The PDK used here is IHP SG13G2 with a modified .lib file: the timing, capacitance and power values were changed, while the .lef, .gds and wire RC files are unchanged. All results below are for the modified .lib, and differ from what the original PDK gives.

`src/rtl/decode_stage.sv`:
```
// RV32I decode stage: latches the fetched word, reads the register file, and emits one
// registered decode bundle with a done pulse. Defining DECODE_RV32M_EN adds RV32M MULDIV decode.
module decode_stage (
  input  logic        clk,
  input  logic        rst,
  input  logic        enable,
  input  logic [31:0] pc,
  input  logic [31:0] command,
  output logic        busy,
  output logic [4:0]  rs1_addr,
  output logic [4:0]  rs2_addr,
  input  logic [31:0] rs1_data,
  input  logic [31:0] rs2_data,
  output logic        done,
  output logic [31:0] pc_out,
  output logic [3:0]  opclass,
  output logic [4:0]  alu_op,
  output logic [2:0]  funct3,
  output logic [4:0]  rd,
  output logic        reg_write,
  output logic [31:0] imm,
  output logic [31:0] src1,
  output logic [31:0] src2,
  output logic        illegal
);
  typedef enum logic [1:0] {IDLE, READ, OUT} state_t;

  localparam logic [3:0] C_ALU = 4'd0, C_ALUI = 4'd1, C_LOAD = 4'd2, C_STORE = 4'd3,
                         C_BRANCH = 4'd4, C_JAL = 4'd5, C_JALR = 4'd6, C_LUI = 4'd7,
                         C_AUIPC = 4'd8, C_SYSTEM = 4'd9, C_MULDIV = 4'd10, C_ILL = 4'd15;

  state_t      state;
  logic [31:0] cmd_q, pc_q;

  logic [3:0]  d_cls;
  logic [31:0] d_imm;
  logic        d_alt, d_md, d_rw;
  logic [6:0]  f7;

  assign f7 = cmd_q[31:25];

  always_comb begin
    d_cls = C_ILL;
    d_imm = 32'd0;
    d_alt = 1'b0;
    d_md  = 1'b0;
    case (cmd_q[6:0])
      7'b0110011: begin
        if (f7 == 7'b0000000 || f7 == 7'b0100000) begin
          d_cls = C_ALU;
          d_alt = cmd_q[30];
        end
`ifdef DECODE_RV32M_EN
        else if (f7 == 7'b0000001) begin
          d_cls = C_MULDIV;
          d_md  = 1'b1;
        end
`endif
      end
      7'b0010011: begin
        d_cls = C_ALUI;
        d_imm = {{20{cmd_q[31]}}, cmd_q[31:20]};
        d_alt = (cmd_q[14:12] == 3'b101) ? cmd_q[30] : 1'b0;
      end
      7'b0000011: begin
        d_cls = C_LOAD;
        d_imm = {{20{cmd_q[31]}}, cmd_q[31:20]};
      end
      7'b0100011: begin
        d_cls = C_STORE;
        d_imm = {{20{cmd_q[31]}}, cmd_q[31:25], cmd_q[11:7]};
      end
      7'b1100011: begin
        d_cls = C_BRANCH;
        d_imm = {{20{cmd_q[31]}}, cmd_q[7], cmd_q[30:25], cmd_q[11:8], 1'b0};
      end
      7'b1101111: begin
        d_cls = C_JAL;
        d_imm = {{12{cmd_q[31]}}, cmd_q[19:12], cmd_q[20], cmd_q[30:21], 1'b0};
      end
      7'b1100111: begin
        d_cls = C_JALR;
        d_imm = {{20{cmd_q[31]}}, cmd_q[31:20]};
      end
      7'b0110111: begin
        d_cls = C_LUI;
        d_imm = {cmd_q[31:12], 12'd0};
      end
      7'b0010111: begin
        d_cls = C_AUIPC;
        d_imm = {cmd_q[31:12], 12'd0};
      end
      7'b1110011: begin
        d_cls = C_SYSTEM;
        d_imm = {{20{cmd_q[31]}}, cmd_q[31:20]};
      end
      default: d_cls = C_ILL;
    endcase
  end

  // Store, branch, system and illegal never write back; x0 is never a real destination.
  always_comb begin
    d_rw = 1'b0;
    case (d_cls)
      C_ALU, C_ALUI, C_LOAD, C_JAL, C_JALR, C_LUI, C_AUIPC, C_MULDIV:
        d_rw = (cmd_q[11:7] != 5'd0);
      default: d_rw = 1'b0;
    endcase
  end

  always_ff @(posedge clk) begin
    if (rst) begin
      state     <= IDLE;
      cmd_q     <= 32'd0;
      pc_q      <= 32'd0;
      busy      <= 1'b0;
      done      <= 1'b0;
      rs1_addr  <= 5'd0;
      rs2_addr  <= 5'd0;
      pc_out    <= 32'd0;
      opclass   <= 4'd0;
      alu_op    <= 5'd0;
      funct3    <= 3'd0;
      rd        <= 5'd0;
      reg_write <= 1'b0;
      imm       <= 32'd0;
      src1      <= 32'd0;
      src2      <= 32'd0;
      illegal   <= 1'b0;
    end else begin
      case (state)
        IDLE, OUT: begin
          done <= 1'b0;
          busy <= enable;
          if (enable) begin
            cmd_q    <= command;
            pc_q     <= pc;
            rs1_addr <= command[19:15];
            rs2_addr <= command[24:20];
            state    <= READ;
          end
        end
        READ: begin
          busy      <= 1'b1;
          done      <= 1'b1;
          pc_out    <= pc_q;
          opclass   <= d_cls;
          alu_op    <= {d_md, d_alt, cmd_q[14:12]};
          funct3    <= cmd_q[14:12];
          rd        <= cmd_q[11:7];
          reg_write <= d_rw;
          imm       <= d_imm;
          src1      <= (rs1_addr == 5'd0) ? 32'd0 : rs1_data;
          src2      <= (rs2_addr == 5'd0) ? 32'd0 : rs2_data;
          illegal   <= (d_cls == C_ILL);
          state     <= OUT;
        end
        default: state <= IDLE;
      endcase
    end
  end
endmodule

```
`config.mk`:
```
export PLATFORM = ihp-sg13g2
export DESIGN_NAME = decode_stage
export DESIGN_NICKNAME = d
export VERILOG_FILES = /design/src/rtl/decode_stage.sv
export SDC_FILE = /design/constraint.sdc
export NUM_CORES = 1
export LEC_CHECK = 0
export ABC_CLOCK_PERIOD_IN_PS = 2900
export BUFFER_PORTS_ARGS = -buffer_cell sg13g2_buf_2
export CAP_MARGIN = 20
export CORE_MARGIN = 24
export CORE_UTILIZATION = 29
export DETAILED_ROUTE_END_ITERATION = 8
export LIB_FILES = /design/modified/sg13g2_stdcell_typ_1p20V_25C.lib
export PLACE_DENSITY_LB_ADDON = 0.1
export SYNTH_ARGS = -nofsm -noshare
export SYNTH_HDL_FRONTEND = slang
export SYNTH_SLANG_ARGS = --single-unit
export TNS_END_PERCENT = 50
```
`constraint.sdc`:
```
create_clock -name clk -period 2.9 [get_ports clk]
set_input_delay 0.58 -clock clk [delete_from_list [all_inputs] [get_ports clk]]
set_output_delay 0.58 -clock clk [all_outputs]
set_load 0.01 [all_outputs]
```
`ihp-sg13g2_excerpts/config.mk`:
```
# From ihp-sg13g2/config.mk (excerpt)
# A value set with ?= is a default, which the design's own settings replace.
export DONT_USE_CELLS += \
sg13g2_lgcp_1 \
sg13g2_sighold \
sg13g2_slgcp_1 \
sg13g2_dfrbp_2
export IO_PLACER_V ?= Metal2
export IO_PLACER_H ?= Metal3
export MIN_ROUTING_LAYER    ?= Metal2
export MAX_ROUTING_LAYER    ?= Metal5
```
`ihp-sg13g2_excerpts/tech.lef`:
```
# From ihp-sg13g2/lef/sg13g2_tech.lef (excerpt)
LAYER Metal1
  TYPE ROUTING ;
  DIRECTION HORIZONTAL ;
  PITCH 0.42 ;
  WIDTH 0.16 ;
END Metal1
LAYER Metal2
  TYPE ROUTING ;
  DIRECTION VERTICAL ;
  PITCH 0.48 ;
  WIDTH 0.20 ;
END Metal2
LAYER Metal3
  TYPE ROUTING ;
  DIRECTION HORIZONTAL ;
  PITCH 0.42 ;
  WIDTH 0.20 ;
END Metal3
LAYER Metal4
  TYPE ROUTING ;
  DIRECTION VERTICAL ;
  PITCH 0.48 ;
  WIDTH 0.20 ;
END Metal4
LAYER Metal5
  TYPE ROUTING ;
  DIRECTION HORIZONTAL ;
  PITCH 0.42 ;
  WIDTH 0.20 ;
END Metal5
# From ihp-sg13g2/lef/sg13g2_stdcell.lef (excerpt)
SITE CoreSite
  CLASS CORE ;
  SIZE 0.48 BY 3.78 ;
END CoreSite
```
`ihp-sg13g2_excerpts/setRC.tcl`:
```
# From ihp-sg13g2/setRC.tcl (excerpt)
# kohm/um and pF/um, for estimates until the routed wires are extracted.
set_layer_rc -layer Metal2 -resistance 2.53519E-03 -capacitance 1.69121E-04
set_layer_rc -layer Metal3 -resistance 1.54329E-03 -capacitance 1.82832E-04
set_layer_rc -layer Metal4 -resistance 6.31424E-04 -capacitance 1.66454E-04
set_layer_rc -layer Metal5 -resistance 6.84051E-04 -capacitance 8.57431E-05
set_wire_rc -signal -resistance 2.07259E-03 -capacitance 1.73072E-04
set_wire_rc -clock -resistance 2.48603E-03 -capacitance 1.44812E-04
```
`ihp-sg13g2_excerpts/modified/cells.lib`:
```
/* Modified .lib (not the original IHP SG13G2 values) */
/* Excerpt of the modified library that the flow read. Cells: for some kinds of gate, the type with
   the most instances after synthesis. Some cells of the worst setup path after layout are included.
   Some of that path's arcs have their delay table, with only the index points near the path's slews
   and loads. Of an arc's conditions, only those that set its delay on the path are kept. Further
   tables are examples, with their first few index points only. Other cells, attributes and tables
   are omitted. */
/* /design/modified/sg13g2_stdcell_typ_1p20V_25C.lib (modified) */
library (sg13g2_stdcell_typ_1p20V_25C) {
  delay_model : table_lookup;
  capacitive_load_unit (1,pf);
  leakage_power_unit : "1pW";
  time_unit : "1ns";
  voltage_unit : "1V";
  nom_voltage : 1.2;
  power_lut_template (POWER_7x7ds1) {
    variable_1 : input_transition_time;
    variable_2 : total_output_net_capacitance;
  }
  lu_table_template (TIMING_DELAY_7x7ds1) {
    variable_1 : input_net_transition;
    variable_2 : total_output_net_capacitance;
  }
  power_lut_template (passive_POWER_7x1ds1) {
    variable_1 : input_transition_time;
  }
  cell (sg13g2_a21oi_1) {
    area : 9.072;
    cell_leakage_power : 56.0937;
    pin (Y) {
      direction : "output";
      function : "!((A1*A2)+B1)";
      timing () {
        related_pin : "B1";
        timing_sense : negative_unate;
        timing_type : combinational;
        when : "(A1 * !A2)";
        cell_rise (TIMING_DELAY_7x7ds1) {
          index_1 ("0.174, 0.3294, 0.6408, 1.263");
          index_2 ("0.039, 0.0648, 0.108");
          values ( \
            "0.521284, 0.751848, 1.13739", \
            "0.626922, 0.863647, 1.24955", \
            "0.802175, 1.07039, 1.47544", \
            "1.04975, 1.38721, 1.86063" \
          );
        }
      }
      internal_power () {
        related_pin : "B1";
        rise_power (POWER_7x7ds1) {
          index_1 ("0.0186, 0.0966, 0.174");
          index_2 ("0.001, 0.0234");
          values ( \
            "0.00348355, 0.00417859", \
            "0.00339122, 0.00379202", \
            "0.00363043, 0.00367311" \
          );
        }
      }
    }
    pin (A1) {
      direction : "input";
      capacitance : 0.00310434;
      rise_capacitance : 0.0030755;
      fall_capacitance : 0.00313318;
    }
    pin (A2) {
      direction : "input";
      capacitance : 0.00314097;
      rise_capacitance : 0.00318869;
      fall_capacitance : 0.00309325;
    }
    pin (B1) {
      direction : "input";
      capacitance : 0.00296464;
      rise_capacitance : 0.00303726;
      fall_capacitance : 0.00289202;
    }
  }
  cell (sg13g2_a22oi_1) {
    area : 10.8486;
    pin (Y) {
      direction : "output";
      function : "!((A1*A2)+(B1*B2))";
      timing () {
        related_pin : "B1";
        timing_sense : negative_unate;
        timing_type : combinational;
        when : "(A1 * !A2)";
        cell_fall (TIMING_DELAY_7x7ds1) {
          index_1 ("0.174, 0.3294, 0.6408");
          index_2 ("0.001, 0.0234");
          values ( \
            "0.124354, 0.310088", \
            "0.157008, 0.389782", \
            "0.198942, 0.51385" \
          );
        }
      }
    }
    pin (A1) {
      direction : "input";
      capacitance : 0.00319672;
      rise_capacitance : 0.00317299;
      fall_capacitance : 0.00322045;
    }
    pin (A2) {
      direction : "input";
      capacitance : 0.00318856;
      rise_capacitance : 0.00324147;
      fall_capacitance : 0.00313566;
    }
    pin (B1) {
      direction : "input";
      capacitance : 0.00312901;
      rise_capacitance : 0.0032703;
      fall_capacitance : 0.00298772;
    }
    pin (B2) {
      direction : "input";
      capacitance : 0.00310585;
      rise_capacitance : 0.00317115;
      fall_capacitance : 0.00304056;
    }
  }
  cell (sg13g2_and2_1) {
    area : 9.072;
    cell_leakage_power : 100.455;
    pin (X) {
      direction : "output";
      function : "(A*B)";
      timing () {
        related_pin : "A";
        timing_sense : positive_unate;
        timing_type : combinational;
        cell_rise (TIMING_DELAY_7x7ds1) {
          index_1 ("0.0186, 0.0966");
          index_2 ("0.001, 0.0234");
          values ( \
            "0.0875127, 0.178308", \
            "0.130003, 0.222083" \
          );
        }
      }
    }
    pin (A) {
      direction : "input";
      capacitance : 0.00325448;
      rise_capacitance : 0.00325679;
      fall_capacitance : 0.00325215;
    }
    pin (B) {
      direction : "input";
      capacitance : 0.00324623;
      rise_capacitance : 0.00331456;
      fall_capacitance : 0.00317791;
    }
  }
  cell (sg13g2_buf_1) {
    area : 7.2576;
    cell_leakage_power : 115.833;
    pin (X) {
      direction : "output";
      function : "A";
      timing () {
        related_pin : "A";
        timing_sense : positive_unate;
        timing_type : combinational;
        cell_rise (TIMING_DELAY_7x7ds1) {
          index_1 ("0.3294, 0.6408");
          index_2 ("0.039, 0.0648, 0.108");
          values ( \
            "0.337275, 0.435382, 0.599826", \
            "0.4002, 0.498183, 0.662016" \
          );
        }
      }
    }
    pin (A) {
      direction : "input";
      capacitance : 0.00325928;
      rise_capacitance : 0.00330153;
      fall_capacitance : 0.00321703;
    }
  }
  cell (sg13g2_dfrbpq_1) {
    area : 48.9888;
    cell_leakage_power : 377.782;
    pin (Q) {
      direction : "output";
      function : "IQ";
      timing () {
        related_pin : "CLK";
        timing_sense : non_unate;
        timing_type : rising_edge;
        cell_rise (TIMING_DELAY_7x7ds1) {
          index_1 ("0.0186, 0.0966");
          index_2 ("0.001, 0.0234, 0.039");
          values ( \
            "0.246973, 0.350058, 0.418498", \
            "0.306335, 0.410329, 0.478952" \
          );
        }
      }
    }
    pin (CLK) {
      direction : "input";
      capacitance : 0.00373907;
      rise_capacitance : 0.00400862;
      fall_capacitance : 0.00342459;
      internal_power () {
        rise_power (passive_POWER_7x1ds1) {
          index_1 ("0.0186, 0.0966, 0.174");
          values ( \
            "0.0157969, 0.0152445, 0.0152823" \
          );
        }
      }
    }
    pin (D) {
      direction : "input";
      capacitance : 0.00191649;
      rise_capacitance : 0.00190287;
      fall_capacitance : 0.00193012;
    }
    pin (RESET_B) {
      direction : "input";
      capacitance : 0.00686699;
      rise_capacitance : 0.0068804;
      fall_capacitance : 0.00685581;
    }
    ff (IQ,IQN) {
      clear : "RESET_B'";
      clocked_on : "CLK";
      next_state : "D";
    }
  }
  cell (sg13g2_inv_1) {
    area : 5.4432;
    cell_leakage_power : 61.1131;
    pin (Y) {
      direction : "output";
      function : "!(A)";
      timing () {
        related_pin : "A";
        timing_sense : negative_unate;
        timing_type : combinational;
        cell_rise (TIMING_DELAY_7x7ds1) {
          index_1 ("0.0186, 0.0966");
          index_2 ("0.001, 0.0234, 0.039");
          values ( \
            "0.0359882, 0.14857, 0.22424", \
            "0.0697084, 0.222913, 0.301598" \
          );
        }
      }
    }
    pin (A) {
      direction : "input";
      capacitance : 0.00407178;
      rise_capacitance : 0.00414526;
      fall_capacitance : 0.00399831;
    }
  }
  cell (sg13g2_mux2_1) {
    area : 18.144;
    cell_leakage_power : 140.413;
    pin (X) {
      direction : "output";
      function : "(!S*A0)+(S*A1)";
      timing () {
        related_pin : "A0";
        timing_sense : positive_unate;
        timing_type : combinational;
        cell_rise (TIMING_DELAY_7x7ds1) {
          index_1 ("0.0186, 0.0966, 0.174");
          index_2 ("0.001, 0.0234");
          values ( \
            "0.136084, 0.257728", \
            "0.197257, 0.319473", \
            "0.238884, 0.362638" \
          );
        }
      }
    }
    pin (A0) {
      direction : "input";
      capacitance : 0.00397619;
      rise_capacitance : 0.0040369;
      fall_capacitance : 0.00391545;
    }
    pin (A1) {
      direction : "input";
      capacitance : 0.00412499;
      rise_capacitance : 0.00418547;
      fall_capacitance : 0.00406452;
    }
    pin (S) {
      direction : "input";
      capacitance : 0.00722194;
      rise_capacitance : 0.00728812;
      fall_capacitance : 0.00715576;
    }
  }
  cell (sg13g2_nand2_1) {
    area : 7.2576;
    cell_leakage_power : 64.9965;
    pin (Y) {
      direction : "output";
      function : "!(A*B)";
      internal_power () {
        related_pin : "B";
        rise_power (POWER_7x7ds1) {
          index_1 ("0.0186, 0.0966, 0.174");
          index_2 ("0.001, 0.0234, 0.039");
          values ( \
            "0.00186061, 0.00200133, 0.00197779", \
            "0.0017151, 0.00187149, 0.00187645", \
            "0.00182606, 0.00181267, 0.00184806" \
          );
        }
      }
    }
    pin (A) {
      direction : "input";
      capacitance : 0.00305909;
      rise_capacitance : 0.0031033;
      fall_capacitance : 0.00301487;
    }
    pin (B) {
      direction : "input";
      capacitance : 0.00315681;
      rise_capacitance : 0.00328179;
      fall_capacitance : 0.00303181;
    }
  }
  cell (sg13g2_nand2b_1) {
    area : 9.072;
    pin (Y) {
      direction : "output";
      function : "!(!A_N*B)";
      timing () {
        related_pin : "B";
        timing_sense : negative_unate;
        timing_type : combinational;
        cell_fall (TIMING_DELAY_7x7ds1) {
          index_1 ("0.174, 0.3294");
          index_2 ("0.039, 0.0648, 0.108");
          values ( \
            "0.312326, 0.438118, 0.645617", \
            "0.38169, 0.516293, 0.728478" \
          );
        }
      }
    }
    pin (A_N) {
      direction : "input";
      capacitance : 0.00237671;
      rise_capacitance : 0.00240843;
      fall_capacitance : 0.002345;
    }
    pin (B) {
      direction : "input";
      capacitance : 0.00320689;
      rise_capacitance : 0.00333233;
      fall_capacitance : 0.00308146;
    }
  }
  cell (sg13g2_nor2_1) {
    area : 7.2576;
    cell_leakage_power : 59.7049;
    pin (Y) {
      direction : "output";
      function : "!(A+B)";
      timing () {
        related_pin : "B";
        timing_sense : negative_unate;
        timing_type : combinational;
        cell_rise (TIMING_DELAY_7x7ds1) {
          index_1 ("0.0186, 0.0966, 0.174");
          index_2 ("0.001, 0.0234");
          values ( \
            "0.0460768, 0.218249", \
            "0.0758138, 0.264144", \
            "0.0918765, 0.307384" \
          );
        }
      }
    }
    pin (A) {
      direction : "input";
      capacitance : 0.00352719;
      rise_capacitance : 0.00349413;
      fall_capacitance : 0.00356025;
    }
    pin (B) {
      direction : "input";
      capacitance : 0.00338611;
      rise_capacitance : 0.00347161;
      fall_capacitance : 0.00330059;
    }
  }
  cell (sg13g2_o21ai_1) {
    area : 9.072;
    cell_leakage_power : 79.7832;
    pin (Y) {
      direction : "output";
      function : "!((A1+A2)*B1)";
      timing () {
        related_pin : "A1";
        timing_sense : negative_unate;
        timing_type : combinational;
        cell_rise (TIMING_DELAY_7x7ds1) {
          index_1 ("0.0186, 0.0966");
          index_2 ("0.001, 0.0234, 0.039");
          values ( \
            "0.0862255, 0.288479, 0.426969", \
            "0.122999, 0.330281, 0.469137" \
          );
        }
      }
    }
    pin (A1) {
      direction : "input";
      capacitance : 0.003911;
      rise_capacitance : 0.00401845;
      fall_capacitance : 0.00380355;
    }
    pin (A2) {
      direction : "input";
      capacitance : 0.0038751;
      rise_capacitance : 0.00409195;
      fall_capacitance : 0.00365825;
    }
    pin (B1) {
      direction : "input";
      capacitance : 0.00372317;
      rise_capacitance : 0.00382756;
      fall_capacitance : 0.00361878;
    }
  }
  cell (sg13g2_or2_1) {
    area : 9.072;
    cell_leakage_power : 105.703;
    pin (X) {
      direction : "output";
      function : "(A+B)";
      timing () {
        related_pin : "A";
        timing_sense : positive_unate;
        timing_type : combinational;
        cell_rise (TIMING_DELAY_7x7ds1) {
          index_1 ("0.0186, 0.0966");
          index_2 ("0.001, 0.0234, 0.039");
          values ( \
            "0.0586214, 0.127235, 0.172405", \
            "0.0972716, 0.166429, 0.211655" \
          );
        }
      }
    }
    pin (A) {
      direction : "input";
      capacitance : 0.00246875;
      rise_capacitance : 0.0024593;
      fall_capacitance : 0.00247819;
    }
    pin (B) {
      direction : "input";
      capacitance : 0.00229712;
      rise_capacitance : 0.00234896;
      fall_capacitance : 0.00224527;
    }
  }
  cell (sg13g2_tiehi) {
    area : 7.2576;
    cell_leakage_power : 51.6788;
    pin (L_HI) {
      direction : "output";
      function : "1";
    }
  }
  cell (sg13g2_xor2_1) {
    area : 14.5152;
    cell_leakage_power : 123.827;
    pin (X) {
      direction : "output";
      function : "(A^B)";
      timing () {
        related_pin : "A";
        timing_sense : non_unate;
        timing_type : combinational;
        cell_rise (TIMING_DELAY_7x7ds1) {
          index_1 ("0.0186, 0.0966");
          index_2 ("0.001, 0.0234");
          values ( \
            "0.0751695, 0.244054", \
            "0.111795, 0.286422" \
          );
        }
      }
    }
    pin (A) {
      direction : "input";
      capacitance : 0.00787102;
      rise_capacitance : 0.0079647;
      fall_capacitance : 0.00777733;
    }
    pin (B) {
      direction : "input";
      capacitance : 0.00703579;
      rise_capacitance : 0.00714697;
      fall_capacitance : 0.0069246;
    }
  }
}
```
Results with the modified .lib:
### Use of the excerpt's cells after synthesis

Instances and area
* nand2_1: count 236, area of all instances 1712.8 um2
* dfrbpq_1: count 211, area of all instances 10336.6 um2
* a21oi_1: count 139, area of all instances 1261.0 um2
* a22oi_1: count 85, area of all instances 922.1 um2
* nor2_1: count 77, area of all instances 558.8 um2
* buf_1: count 64, area of all instances 464.5 um2
* o21ai_1: count 37, area of all instances 335.7 um2
* inv_1: count 9, area of all instances 49.0 um2
* nand2b_1: count 6, area of all instances 54.4 um2
* and2_1: count 5, area of all instances 45.4 um2
* or2_1: count 3, area of all instances 27.2 um2
* mux2_1: count 2, area of all instances 36.3 um2
* xor2_1: count 1, area of all instances 14.5 um2
* tiehi: count 1, area of all instances 7.3 um2
* other types (22): count 86, area of all instances 988.8 um2
* all cells: count 962, area of all instances 16814.5 um2

### Slew, load and delay along the final worst setup path

Extracted parasitics: loads include the wires, and delays are computed at the effective capacitance, not at the whole load.

* path type: flip-flop to flip-flop
* launch clock arrival: 0.4985 ns

Arc by arc
* dfrbpq_1: arc CLK -> Q, edge in and out rise -> rise, input wire delay 0.0000 ns, input slew 0.0434 ns, fanout 7, load capacitance 0.0277 pF, cell delay 0.3879 ns
* nand2b_1: arc B -> Y, edge in and out rise -> fall, input wire delay 0.0002 ns, input slew 0.1865 ns, fanout 8, load capacitance 0.0475 pF, cell delay 0.3587 ns
* a21oi_1: arc B1 -> Y, edge in and out fall -> rise, input wire delay 0.0014 ns, input slew 0.3323 ns, fanout 6, load capacitance 0.0426 pF, cell delay 0.6606 ns
* buf_1: arc A -> X, edge in and out rise -> rise, input wire delay 0.0011 ns, input slew 0.6068 ns, fanout 8, load capacitance 0.0404 pF, cell delay 0.3982 ns
* a22oi_1: arc B1 -> Y, edge in and out rise -> fall, input wire delay 0.0003 ns, input slew 0.2353 ns, fanout 1, load capacitance 0.0045 pF, cell delay 0.1689 ns
* nor2_1: arc B -> Y, edge in and out fall -> rise, input wire delay 0.0000 ns, input slew 0.1222 ns, fanout 1, load capacitance 0.0045 pF, cell delay 0.1116 ns

* arrival time: 2.5876 ns
* data required time: 3.1880 ns
* slack: 0.6004 ns

Results with the modified .lib:
==> flow_summary.ini <==
[outcome]
status = finished clean

[place]
hpwl_mm = 37.1
gp_congestion = 0.570
placed_cells = 1486
placed_cell_area_sq_um = 21100
port_buffers = 288

[die]
die-area_sq_um = 83400
die_y_um = 289
die_x_um = 289
io_pins = 290
well_tap_count = 0
start_util = 0.294
placeableCoreArea_sq_um = 57300
num_rows = 63

[synth]
synth_compound_area_frac = 0.156
synth_seq_area_share = 0.615
synth_cell_types = 36
postSynthCellCount = 962
synth_xor_area_frac = 0.000863
synth.area.mux_share = 0.00216
synth.cell_area_sq_um = 16800
synth_comb_area_leader = simple AND/OR/NAND/NOR gates
synthSimpleGateAreaFrac = 0.175
ys_seq_elements = 211
yosys_warnings = 1
synth_area_per_cell_sq_um = 17.5

[drt]
dr.pass1.iters = 4
routedWlPerCell_um = 29.9
drtAntennaViolNets = 0
drt_iter0_drc = 305
drt-total-wl_mm = 45.5
viasPerCell = 5.25
drc = 0
num_vias = 7979

[cells_and_area]
fill_cells = 3697
layout_common_cells = 296 x buf_2, 236 x nand2_1, 211 x dfrbpq_1, 211 x tiehi, 139 x a21oi_1
final_common_cell = buf_2
design_area_sq_um = 22500
fin_nets = 1651
synthToLayoutAreaGrowth_pct = 33.9
instances_no_fill = 1520
final_util = 0.393
seqCellArea_sq_um = 10300
drive_gt1_frac = 0.226
insertedDiodeCount = 0
multi_input_area_sq_um = 5620

[power_and_ir_drop]
switchingPower_w = 0.00143
ir_drop_v = 0.00579
p_seq_frac = 0.647
p_leak_nw = 2000
power_frac_clock = 0.300
switching_share = 0.158
p_int_w = 0.00760
power-per-cell-area_nw_per_um2 = 401
p_comb_frac = 0.053

[timing]
rsz0062_at_grt = no
finalSetupTns_ns = 0
slew_violations = 0
fmax_ghz = 0.435
finalSetupViolCount = 0
post-route-period-util = 0.793
finalClockSkew_ns = 0.0171
period_needed_ns = 2.30
fanout_violations = 0
tightest_slew_ns = 0.607
hold_viol_final = 0
relSlewSlack = 0.758

[clock_network]
clock_latency_ns = 0.50
hold_buffers = 0
ctsResizeCount = 0
cts_root_buffer = buf_8
cts_setup_buffers = 0
cts_buffers = 32
clk_pin_slew_ns = 0.04
clkSinkCount = 211
htreeDepth = 2
cts_tree = built
cts.path.max_buffers = 3

[worst_hold_path]
hold_class = input pin to flip-flop

[worst_setup_path]
crit_required_ns = 3.19
path_class = flip-flop to flip-flop
endpoint_kind = flip-flop
crit_fanout = 8
cp.arrival_ns = 2.59
cp-start-kind = flip-flop

[flow_run]
maxCapViolations = 0

[grt]
first_global_vias = 8466
grtUsageTotal = 0.0689
antenna_found_initial = 0
grt_max_degree = 9
grt_pass1_wl_mm = 65.2
grt-ovfl-total = 0
-- worst paths after layout --
kind                            slack (ns)  cells after the start                      end                   from
worst max-delay path                  0.60                      5    src2[26]$_SDFFE_PP0P_  state[0]$_SDFFE_PP0P_
worst min-delay path                  0.33                      3    pc_q[24]$_SDFFE_PP0P_                 pc[24]
worst max register to register        0.60                      5    src2[26]$_SDFFE_PP0P_  state[0]$_SDFFE_PP0P_
worst min register to register        0.48                      2  pc_out[30]$_SDFFE_PP0P_  pc_q[30]$_SDFFE_PP0P_
-- routing by layer --
layer   vias to the layer above  GRT usage  wire length (um)
Metal5                        -          0                 0
Metal4                        2          0               330
Metal3                       54      0.114             20700
Metal2                     3571      0.167             24500
Metal1                     4352          -                 -
-- registers in the layout, summed over array words and instances (netlist names) --
signal / count
pc_q: 32
funct3: 2
rd: 5
alu_op: 2
illegal: 1
cmd_q: 24
opclass: 4
state: 2
rs1_addr: 4
done: 1
reg_write: 1
src1: 32
src2: 32
rs2_addr: 4
imm: 32
busy: 1
pc_out: 32
-- cell families after synthesis --
| kind of cell | count (synthesis) |
|---|---|
| mux | 2 |
| xor+xnor | 1 |
| buf+inv | 103 |
| other cells | 2 |
| simple gates | 375 |
| compound gates | 268 |
| flops | 211 |
-- through the flow --
| stage | total power [W] | worst slack, ns | hold WS (ns) |
|---|---|---|---|
| after floorplan | 0.00618 | 1.27 | 0.445 |
| after global placement | 0.00641 | 0.611 | 0.453 |
| after detailed placement | 0.00641 | 0.534 | 0.458 |
| after CTS | 0.00910 | 0.495 | 0.284 |
| after global routing | 0.00925 | 0.308 | 0.298 |
| final | 0.00903 | 0.600 | 0.327 |
-- layout make-up --
class	count	area share
inverter	10	0.00250
multi-input combinational	646	0.249
clock buffer	33	0.0616
tie	212	0.0683
clock inverter	1	0.000483
timing repair buffer	407	0.159
sequential	211	0.459
-- Yosys cell counts --
| library cell | n | area share |
|---|---|---|
| nand3_1 | 2 | 0.0011 |
| nand3b_1 | 10 | 0.0076 |
| inv_1 | 9 | 0.0029 |
| nor3_2 | 1 | 0.00097 |
| and2_1 | 5 | 0.0027 |
| nor2b_1 | 6 | 0.0032 |
| buf_1 | 64 | 0.028 |
| nand2b_2 | 1 | 0.00086 |
| tielo | 1 | 0.00043 |
| tiehi | 1 | 0.00043 |
| xor2_1 | 1 | 0.00086 |
| nand4_1 | 7 | 0.0045 |
| mux2_1 | 2 | 0.0022 |
| a21oi_1 | 139 | 0.075 |
| nor4_1 | 5 | 0.0032 |
| buf_2 | 22 | 0.012 |
| nor3_1 | 7 | 0.0038 |
| nand2b_1 | 6 | 0.0032 |
| buf_4 | 4 | 0.0035 |
| dfrbpq_1 | 211 | 0.61 |
| nor4_2 | 1 | 0.0013 |
| nor2_2 | 1 | 0.00065 |
| and4_1 | 1 | 0.00086 |
| nor2b_2 | 1 | 0.00076 |
| or2_1 | 3 | 0.0016 |
| inv_2 | 1 | 0.00043 |
| a21o_1 | 3 | 0.0023 |
| nand2_1 | 236 | 0.10 |
| a22oi_1 | 85 | 0.055 |
| nor2_1 | 77 | 0.033 |
| buf_8 | 3 | 0.0042 |
| or4_1 | 1 | 0.00086 |
| and3_1 | 4 | 0.0030 |
| a21oi_2 | 2 | 0.0017 |
| a221oi_1 | 2 | 0.0017 |
| o21ai_1 | 37 | 0.020 |
-- critical path, stage by stage (launching register included) --
cell      delay [ns]
dfrbpq_1        0.39
nand2b_1        0.36
a21oi_1         0.66
buf_1           0.40
a22oi_1         0.17
nor2_1          0.11
-- power by group through the flow --
| stage | sequential, W | combinational, W | clock (W) |
|---|---|---|---|
| final | 0.00585 | 0.000479 | 0.00271 |
| after global routing | 0.00585 | 0.000536 | 0.00287 |
| after CTS | 0.00585 | 0.000487 | 0.00277 |
| after detailed placement | 0.00592 | 0.000485 | 0 |
| after global placement | 0.00592 | 0.000487 | 0 |
| after floorplan | 0.00591 | 0.000264 | 0 |
Power figures use the tool's default switching activity.
